[config.mk]
export PLATFORM = asap7
export DESIGN_NAME = logic_gates_selftest_ctrl
export DESIGN_NICKNAME = d
export VERILOG_FILES = /design/src/rtl/logic_gates_selftest_ctrl.sv
export SDC_FILE = /design/constraint.sdc
export NUM_CORES = 1
export LEC_CHECK = 0
export BUFFER_PORTS_ARGS = -buffer_cell BUFx2_ASAP7_75t_R
export CAP_MARGIN = 10
export CORE_AREA = 1 1 6.3 6.5
export CORNER = BC
export DETAILED_ROUTE_END_ITERATION = 12
export DIE_AREA = 0 0 7.3 7.5
export PLACE_DENSITY_LB_ADDON = 0.15
export SETUP_SLACK_MARGIN = 15.0
export SYNTH_ARGS = -nofsm -noshare
export SYNTH_HDL_FRONTEND = slang
export SYNTH_SLANG_ARGS = --single-unit
export TNS_END_PERCENT = 50
[constraint.sdc]
# times in ps, capacitances in fF
create_clock -name clk -period 230 [get_ports clk]
set_input_delay 11.5 -clock clk [delete_from_list [all_inputs] [get_ports clk]]
set_output_delay 11.5 -clock clk [all_outputs]
set_load 1 [all_outputs]
[src/rtl/logic_gates_selftest_ctrl.sv]
// Clocked self-test sequencer for the 2-input gate unit: walks a/b through 00..11 and checks all seven outputs.
// Optional failure log (fail_valid/fail_vec/fail_mask) is enabled by defining LOGIC_GATES_SELFTEST_ERRLOG_EN.
module logic_gates_selftest_ctrl #(
    parameter int SETTLE_CYCLES = 2,
    parameter int ERR_W         = 3
) (
    input  logic             clk,
    input  logic             rst,
    input  logic             start,
    output logic             a,
    output logic             b,
    input  logic             yand,
    input  logic             ynand,
    input  logic             yor,
    input  logic             ynor,
    input  logic             ynot,
    input  logic             yxor,
    input  logic             yxnor,
`ifdef LOGIC_GATES_SELFTEST_ERRLOG_EN
    output logic             fail_valid,
    output logic [1:0]       fail_vec,
    output logic [6:0]       fail_mask,
`endif
    output logic             busy,
    output logic             done,
    output logic             pass,
    output logic [ERR_W-1:0] err_count
);

    typedef enum logic [1:0] {S_IDLE, S_SETTLE, S_CHECK, S_DONE} state_t;

    localparam logic [7:0]       SETTLE_LAST = 8'(SETTLE_CYCLES - 1);
    localparam logic [ERR_W-1:0] ERR_MAX     = '1;

    state_t           r_state, w_state_nxt;
    logic [1:0]       r_vec, w_vec_nxt;
    logic [7:0]       r_cnt, w_cnt_nxt;
    logic             r_a, w_a_nxt;
    logic             r_b, w_b_nxt;
    logic [ERR_W-1:0] r_err, w_err_nxt, w_err_inc;
    logic             r_pass, w_pass_nxt;
    logic [6:0]       w_act, w_exp, w_mm;
    logic             w_mismatch;

`ifdef LOGIC_GATES_SELFTEST_ERRLOG_EN
    logic             r_fail_valid, w_fail_valid_nxt;
    logic [1:0]       r_fail_vec, w_fail_vec_nxt;
    logic [6:0]       r_fail_mask, w_fail_mask_nxt;
`endif

    assign w_act = {yand, ynand, yor, ynor, ynot, yxor, yxnor};
    assign w_exp = {r_a & r_b, ~(r_a & r_b), r_a | r_b, ~(r_a | r_b), ~r_a, r_a ^ r_b, ~(r_a ^ r_b)};
    assign w_mm  = w_act ^ w_exp;

    // Written so an unknown compare result in simulation falls through as a mismatch.
    always_comb begin
        w_mismatch = 1'b1;
        if (w_mm == 7'b0) w_mismatch = 1'b0;
    end

    assign w_err_inc = (w_mismatch && (r_err != ERR_MAX)) ? r_err + 1'b1 : r_err;

    always_ff @(posedge clk) begin
        if (rst) begin
            r_state <= S_IDLE;
            r_vec   <= 2'd0;
            r_cnt   <= 8'd0;
            r_a     <= 1'b0;
            r_b     <= 1'b0;
            r_err   <= '0;
            r_pass  <= 1'b0;
`ifdef LOGIC_GATES_SELFTEST_ERRLOG_EN
            r_fail_valid <= 1'b0;
            r_fail_vec   <= 2'd0;
            r_fail_mask  <= 7'd0;
`endif
        end else begin
            r_state <= w_state_nxt;
            r_vec   <= w_vec_nxt;
            r_cnt   <= w_cnt_nxt;
            r_a     <= w_a_nxt;
            r_b     <= w_b_nxt;
            r_err   <= w_err_nxt;
            r_pass  <= w_pass_nxt;
`ifdef LOGIC_GATES_SELFTEST_ERRLOG_EN
            r_fail_valid <= w_fail_valid_nxt;
            r_fail_vec   <= w_fail_vec_nxt;
            r_fail_mask  <= w_fail_mask_nxt;
`endif
        end
    end

    always_comb begin
        w_state_nxt = r_state;
        w_vec_nxt   = r_vec;
        w_cnt_nxt   = r_cnt;
        w_a_nxt     = r_a;
        w_b_nxt     = r_b;
        w_err_nxt   = r_err;
        w_pass_nxt  = r_pass;
`ifdef LOGIC_GATES_SELFTEST_ERRLOG_EN
        w_fail_valid_nxt = r_fail_valid;
        w_fail_vec_nxt   = r_fail_vec;
        w_fail_mask_nxt  = r_fail_mask;
`endif
        case (r_state)
            S_IDLE, S_DONE: begin
                if (start) begin
                    w_state_nxt = S_SETTLE;
                    w_vec_nxt   = 2'd0;
                    w_cnt_nxt   = 8'd0;
                    w_a_nxt     = 1'b0;
                    w_b_nxt     = 1'b0;
                    w_err_nxt   = '0;
                    w_pass_nxt  = 1'b0;
`ifdef LOGIC_GATES_SELFTEST_ERRLOG_EN
                    w_fail_valid_nxt = 1'b0;
                    w_fail_vec_nxt   = 2'd0;
                    w_fail_mask_nxt  = 7'd0;
`endif
                end
            end
            S_SETTLE: begin
                w_cnt_nxt = r_cnt + 8'd1;
                if (r_cnt == SETTLE_LAST) w_state_nxt = S_CHECK;
            end
            S_CHECK: begin
                w_err_nxt = w_err_inc;
`ifdef LOGIC_GATES_SELFTEST_ERRLOG_EN
                // Only the first failing vector of a run is kept.
                if (w_mismatch && !r_fail_valid) begin
                    w_fail_valid_nxt = 1'b1;
                    w_fail_vec_nxt   = r_vec;
                    w_fail_mask_nxt  = w_mm;
                end
`endif
                if (r_vec == 2'd3) begin
                    w_state_nxt = S_DONE;
                    w_pass_nxt  = (w_err_inc == '0);
                end else begin
                    w_state_nxt          = S_SETTLE;
                    w_vec_nxt            = r_vec + 2'd1;
                    {w_a_nxt, w_b_nxt}   = r_vec + 2'd1;
                    w_cnt_nxt            = 8'd0;
                end
            end
            default: w_state_nxt = S_IDLE;
        endcase
    end

    assign a         = r_a;
    assign b         = r_b;
    assign busy      = (r_state == S_SETTLE) || (r_state == S_CHECK);
    assign done      = (r_state == S_DONE);
    assign pass      = r_pass;
    assign err_count = r_err;
`ifdef LOGIC_GATES_SELFTEST_ERRLOG_EN
    assign fail_valid = r_fail_valid;
    assign fail_vec   = r_fail_vec;
    assign fail_mask  = r_fail_mask;
`endif

endmodule

Yosys cells after proc, flatten, opt, wreduce, memory -nomap -nowiden --
Index checks and enable logic that the tools add are counted.
Word-level totals: input bits 10, flip-flop bits (word level) 18, output and inout port bits 8
Operators by class: add/sub/neg operators 3, bitwise logic cells 8, reduce and logical (&&, ||, !) cells 12, multiplexer cells 21, equal/unequal tests 10
Operators by type and width (number):
- $pmux 8 s3 | 1
- $mux 8 | 2
- $mux 2 | 5
- $add 8x1->8 const B | 1
- $eq 8x1->1 const B | 1
- $ne 2x2->1 const B | 4
- $logic_not 7->1 | 1
- $xor 7x7->7 | 1
- $eq 2x2->1 const B | 3
- $mux 3 | 2
- $pmux 1 s2 | 3
- $pmux 2 s3 | 1
- $pmux 3 s2 | 1
- $reduce_and 2->1 | 3
- $reduce_and 3->1 | 2
- $mux 1 | 5
- $not 1->1 | 4
- $pmux 2 s2 | 1
- $add 3x1->3 const B | 1
- $logic_not 3->1 | 1
- $ne 3x3->1 const B | 1
- $add 2x1->2 const B | 1
- $eq 2x1->1 const B | 1
- $logic_not 2->1 | 1
- other kinds (7) | 7

Logic depth before layout (Yosys ltp) --
Gate-level depths: netlist of run 1.
depth after elaboration 10, gate-level depth with buffers 7

Worst setup path before layout of run 1 --
No wires, ideal clock.
kind flip-flop to flip-flop, from reg r_state[0], to reg r_cnt[4], setup time 13.2 ps, path slack 53.2 ps, arrival time 163.6 ps, stages on the path, launching flop included 8, period minus slack after synthesis 176.8 ps, cells stage by stage DFFHQNx1 BUFx6f INVx5 OR4x2 OA21x2 BUFx6f OA211x2 AOI211x1
On the way: longest elaborated chain between the ends 4
RTL lines:
- start: declaration | RTL line 35 | state_t r_state, w_state_nxt;
- start signal: assignment | RTL line 78 | r_state <= w_state_nxt;
- $eq 2x2->1 or $logic_not 2->1 (tied branches) | RTL line 106 | case (r_state)
- $reduce_or 2->1 | RTL line 106
- $ne 2x2->1 (no source line)
- $reduce_and 2->1 (no source line)
- end signal: assignment | RTL line 80 | r_cnt <= w_cnt_nxt;
- end: declaration | RTL line 37 | logic [7:0] r_cnt, w_cnt_nxt;
Several ways; a longest one is shown, not always the timed one. A chain may end at the register's enable or synchronous reset.

Worst setup path after layout of run 1 --
from reg r_state[1], to reg r_cnt[4]
The elaborated chain is that of the path after synthesis.

==> flow_summary.toml, run 1 <==
[sta]
fin_skew_ps = 2.00
maxSlewViolCount = 0
slew_headroom = 0.793
fin_worst_hold_slack_ps = 11.0
finalSetupViolCount = 0
hold_viol_final = 0
timing.final.crit_share = 0.836
fin_crit_ps = 192
tns_ps = 0
tightest_slew_ps = 66.3
fmax_mhz = 5200
rsz0062_at_grt = "false"

[place]
place_congestion = 0.506
hpwl_microns = 216
port_buffers = 17

[critical_path]
slowest_delay_ps = 64
r2r-start = "r_state[1]"
r2r_slack_ps = 38
start_kind = "flop"
reg2reg_to = "r_cnt[4]"
required_ps = 250
path_max_fanout = 10
cp-end-kind = "flop"
crit_arrival_ps = 213
r2r_cells = 4
worstSetupPathType = "flop to flop"
cp_cell_sequence = "OR4x2, OA21x2, OA211x2, AOI211x1"
crit_path_top_delay_cell = "DFFHQNx1"

[floorplanning]
fp.dieW_microns = 7.30
die_area_sq_um = 54.8
die_h_microns = 7.50
core.rowCount = 20
initial_core_util = 0.535
io_pins = 18
fp.coreArea_sq_um = 28.3

[clocking]
cts_tree = "done"
root_buffer = "BUFx2"
cts_resized = 0
cts-buffers-inserted = 3
cts.path.max_buffers = 2
insertion_delay_ps = 32
ctsHoldBuffers = 1
clk_pin_slew_ps = 22
postCtsSetupBuffers = 0
htree_levels = 1
cts.sinks = 16

[synthesis]
synth-simple-area-share = 0.236
synth_fa_ha_area_frac = 0.00868
ys_ff_latch = 16
syn_area_sq_um = 15.1
synth_flop_cell = "DFFHQNx1"
syn_nets = 136
avgSynthCellArea_sq_um = 0.120
synth_cell_types = 29
synth_compound_area_frac = 0.322
synth_comb_area_leader = "compound AO/OA/AOI/OAI gates"
yosys_warnings = 1
async_flop_share = 0
synthCells = 126
seq_area_frac_synth = 0.309
synthXorXnorAreaFrac = 0.0212

[grt]
grt_usage = 0.0672
grt_pass1_vias = 1125
grt_max_degree = 14
grt_pass1_wl_microns = 479
grt_overflow = 0

[route]
wl_microns = 279
route.detailed.drc = 0
firstDrtPassIters = 2
drt-initial-drc-count = 37
wl_per_cell_microns = 1.52
dr_total_vias = 1148
ant_nets = 0
vias_per_cell = 6.24

[run_status]
status = "finished, final reports clean"

[cells_and_area]
syn_to_final_growth_pct = 15.6
final_cell_mix = "INVx1, BUFx2, DFFHQNx1, AO21x1"
diodes = 0
final_layout_size_suffix_gt1_frac = 0.340
finalNetCount = 155
nFillCells = 169

[worst_hold_path]
min_path_type = "input pin to flop"
hold_start = "start"
min_delay_path_depth = 4
min_to = "r_state[0]"

[power_and_ir_drop]
combPwrFrac = 0.175
p_int_w = 0.000150
pwr-share-clk = 0.302
pwr-share-seq = 0.523
switching_power_w = 0.0000594
p_leak_nw = 10.4
p_sw_frac = 0.283
fin_total_pwr_w = 0.000210
peakVddDrop_mv = 5.70
p_per_area_nw_per_um2 = 12000

[job]
drv_cap = 0
[power by group through the flow]
stage / Sequential, W / Combinational, W / Clock, W
6_report: 0.000110 / 0.0000367 / 0.0000633
5_1_grt: 0.000110 / 0.0000382 / 0.0000663
4_1_cts: 0.000110 / 0.0000366 / 0.0000636
3_5_place_dp: 0.000114 / 0.0000361 / 0
3_3_place_gp: 0.000114 / 0.0000357 / 0
2_1_floorplan: 0.000113 / 0.0000312 / 0
[cell type report]
cell class	instances	area, sq um	area share
Multi-Input combinational cell	83	8.89	0.509
Tap cell	40	1.17	0.0667
Sequential cell	16	4.67	0.267
Inverter	22	1.02	0.0584
Timing Repair Buffer	19	1.40	0.0801
Clock buffer	4	0.335	0.0192
[layer usage]
layer	wire [microns]	track usage
M2	109	0.156
M3	137	0.130
M4	23	0.0238
M5	8	0.0198
M6	0	0
M7	0	0
[worst max path at each step]
stage                from       end  slack (ps)
2_1_floorplan  r_state[0]  r_cnt[4]          53
3_3_place_gp   r_state[1]  r_cnt[6]          47
3_5_place_dp   r_state[1]  r_cnt[6]          44
4_1_cts        r_state[1]  r_cnt[4]          39
5_1_grt        r_state[1]  r_cnt[4]          35
6_report       r_state[1]  r_cnt[4]          38
[stage by stage]
stage          area, sq um  cells   util  worst slack, ps
2_1_floorplan         15.1    126      -             53.2
3_3_place_gp          17.1    179  0.604             47.4
3_5_place_dp          17.1    179  0.604             44.4
4_1_cts               17.5    184  0.618             39.0
5_1_grt               17.5    184  0.618             34.7
6_report              17.5    184  0.618             37.7
[worst max-delay path: cells and delay by family, from the launching register on]
family / cells / cell delay (ps)
AO/OA/AOI/OAI: 3 / 67
AND/OR/NAND/NOR: 1 / 47
flip-flops: 1 / 64
[synthesized netlist by cell type, drive strengths merged, types with 2 or more instances]
cell | instances | area share
AND3 | 5 | 0.029
AOI211 | 3 | 0.035
DFFHQN | 16 | 0.31
NOR2 | 6 | 0.035
NAND2 | 4 | 0.023
AND2 | 3 | 0.017
OR4 | 3 | 0.021
INV | 22 | 0.068
AND4 | 5 | 0.034
OR3 | 8 | 0.046
OA211 | 5 | 0.039
AOI21 | 8 | 0.062
OA21 | 7 | 0.047
AO21 | 9 | 0.052
OR2 | 4 | 0.023
OAI21 | 4 | 0.031
XOR2 | 2 | 0.021
BUF | 5 | 0.036
[sequential cells by signal, summed over array words and instances (netlist names)]
register   count
r_state        2
r_vec          2
pass           1
r_cnt          8
err_count      3
[kinds of logic after synthesis]
group	count (synthesis)
flip-flops	16
XOR/XNOR	2
adder cells (fa/ha/maj)	1
buffers and inverters	27
AO/OA/AOI/OAI	41
AND/OR/NAND/NOR	39
Power figures use the tool's default switching activity.
==> inputs of run 2 (changes only) <==
- CORE_AREA: 1 1 6.3 6.5 -> 1 1 6.6 6.8
- DIE_AREA: 0 0 7.3 7.5 -> 0 0 7.6 7.8
- clock period: 230 -> 170 ps (I/O delays scaled with it)
==> flow_summary.toml, run 2 (synthesized netlist as in run 1, its figures left out) <==
[sta]
fmax_mhz = 6040
maxSlewViolCount = 0
tightest_slew_ps = 39.4
finalSetupViolCount = 0
rsz0062_at_grt = "true"
fin_crit_ps = 166
tns_ps = 0
hold_viol_final = 0
timing.final.crit_share = 0.975
slew_headroom = 0.877
fin_skew_ps = 2.00

[route]
route.detailed.drc = 0
firstDrtPassIters = 3
vias_per_cell = 6.04
ant_nets = 0
wl_microns = 301
routed-wl-m3_microns = 147
drt-initial-drc-count = 26
wl_m4_microns = 27
wl_m2_microns = 120
dr_total_vias = 1256
wl_per_cell_microns = 1.45

[clocking]
insertion_delay_ps = 33
cts.sinks = 16
htree_levels = 1
cts_tree = "done"
root_buffer = "BUFx2"
clk_pin_slew_ps = 22
cts.path.max_buffers = 2
cts-buffers-inserted = 3

[cells_and_area]
largest_reg_flops = 8
final_area_sq_um = 19.9
stdcell_count = 208
final_layout_size_suffix_gt1_frac = 0.476
diodes = 0
final_common_cell = "BUFx3"
finalNetCount = 177
final_cell_mix = "BUFx3, INVx1, BUFx2, DFFHQNx1"
syn_to_final_growth_pct = 31.6
regMostFlops = "r_cnt"

[critical_path]
r2r-start = "r_state[0]"
reg2reg_to = "r_cnt[4]"
cp-end-kind = "flop"
r2r_slack_ps = 4
r2r_cells = 5
required_ps = 192
start_kind = "flop"
worstSetupPathType = "flop to flop"
path_max_fanout = 6
crit_arrival_ps = 188

[power_and_ir_drop]
peakVddDrop_mv = 8.80
p_per_area_nw_per_um2 = 15100
p_leak_nw = 13.8

[grt]
use_m4 = 0.0255
grt_pass1_wl_microns = 510
grt_overflow = 0
globalRoutem2Util = 0.150
grt_busiest_layer = "M2"
grt_max_degree = 13
grtUsagem3 = 0.131
grt_usage = 0.0660
grt_pass1_vias = 1211

[run_status]
status = "finished, final reports clean"

[place]
port_buffers = 17
dp.cells = 199
hpwl_microns = 243
place_congestion = 0.512
place_area_sq_um = 18.9

[worst_hold_path]
hold_start = "rst"
min_delay_path_depth = 3
min_to = "r_cnt[3]"
min_path_type = "input pin to flop"

[floorplanning]
io_pins = 18
core.rowCount = 21
initial_core_util = 0.479
die_h_microns = 7.80
fp.dieW_microns = 7.60
die_area_sq_um = 59.3
fp.coreArea_sq_um = 31.5

[job]
drv_cap = 0
-- run 2: changes by cell type in the layout (fill, tap and decap cells not counted), sizes merged --
| cell | previous run | this run |
|---|---|---|
| BUF | 23 | 45 |
-- run 2: layout make-up --
| class | instances | area, sq um |
|---|---|---|
| Tap cell | 42 | 1.22 |
| Fill cell | 161 | 11.6 |
| Multi-Input combinational cell | 83 | 9.08 |
| Clock buffer | 4 | 0.335 |
| Timing Repair Buffer | 41 | 3.50 |
| Sequential cell | 16 | 4.72 |
| Inverter | 22 | 1.04 |
-- run 2: how the worst max path moves through the flow --
stage | from | endpoint | slack (ps) | depth (start not counted)
2_1_floorplan | r_state[0] | r_cnt[4] | -3 | 7
4_1_cts | r_state[0] | r_cnt[4] | 3 | 5
3_5_place_dp | r_vec[0] | pass | -0.4 | 5
6_report | r_state[0] | r_cnt[4] | 4 | 5
3_3_place_gp | r_vec[0] | pass | 2 | 5
5_1_grt | r_state[0] | r_cnt[6] | -0.3 | 5
-- run 2: timing repair --
action	CTS	global route
pin swaps	6	9
endpoints found under the setup margin	12	14
setup buffers	4	1
resized for setup	2	7
hold endpoints to repair	0	0
hold buffers	0	0
-- run 2: per-layer routing --
| metal | part of all wire | vias up |
|---|---|---|
| M7 | 0 | - |
| M6 | 0 | 0 |
| M5 | 0.017 | 0 |
| M4 | 0.090 | 6 |
| M3 | 0.49 | 55 |
| M2 | 0.40 | 675 |
| M1 | - | 520 |
-- run 2: worst max-delay path, stage by stage, from the launching register on --
cell and delay (ps):
DFFHQNx2 54, INVx5 7, OR4x2 33, OA21x2 20
OA211x2 29, AOI211x1 11
-- run 2: power breakdown --
group / internal, W / switching (W)
clock network: 0.0000381 / 0.0000490
registers: 0.000144 / 0.00000319
logic: 0.0000331 / 0.0000333
-- run 2: stage by stage --
stage / utilization / worst slack [ps] / power, W / hold slack [ps]
after floorplan: - / -3.13 / 0.000195 / 24.4
after global placement: 0.598 / 2.03 / 0.000213 / 39.2
after detailed placement: 0.598 / -0.394 / 0.000214 / 39.5
after CTS: 0.620 / 2.64 / 0.000298 / 1.91
after global routing: 0.631 / -0.289 / 0.000308 / 2.46
final: 0.631 / 4.32 / 0.000301 / 2.58
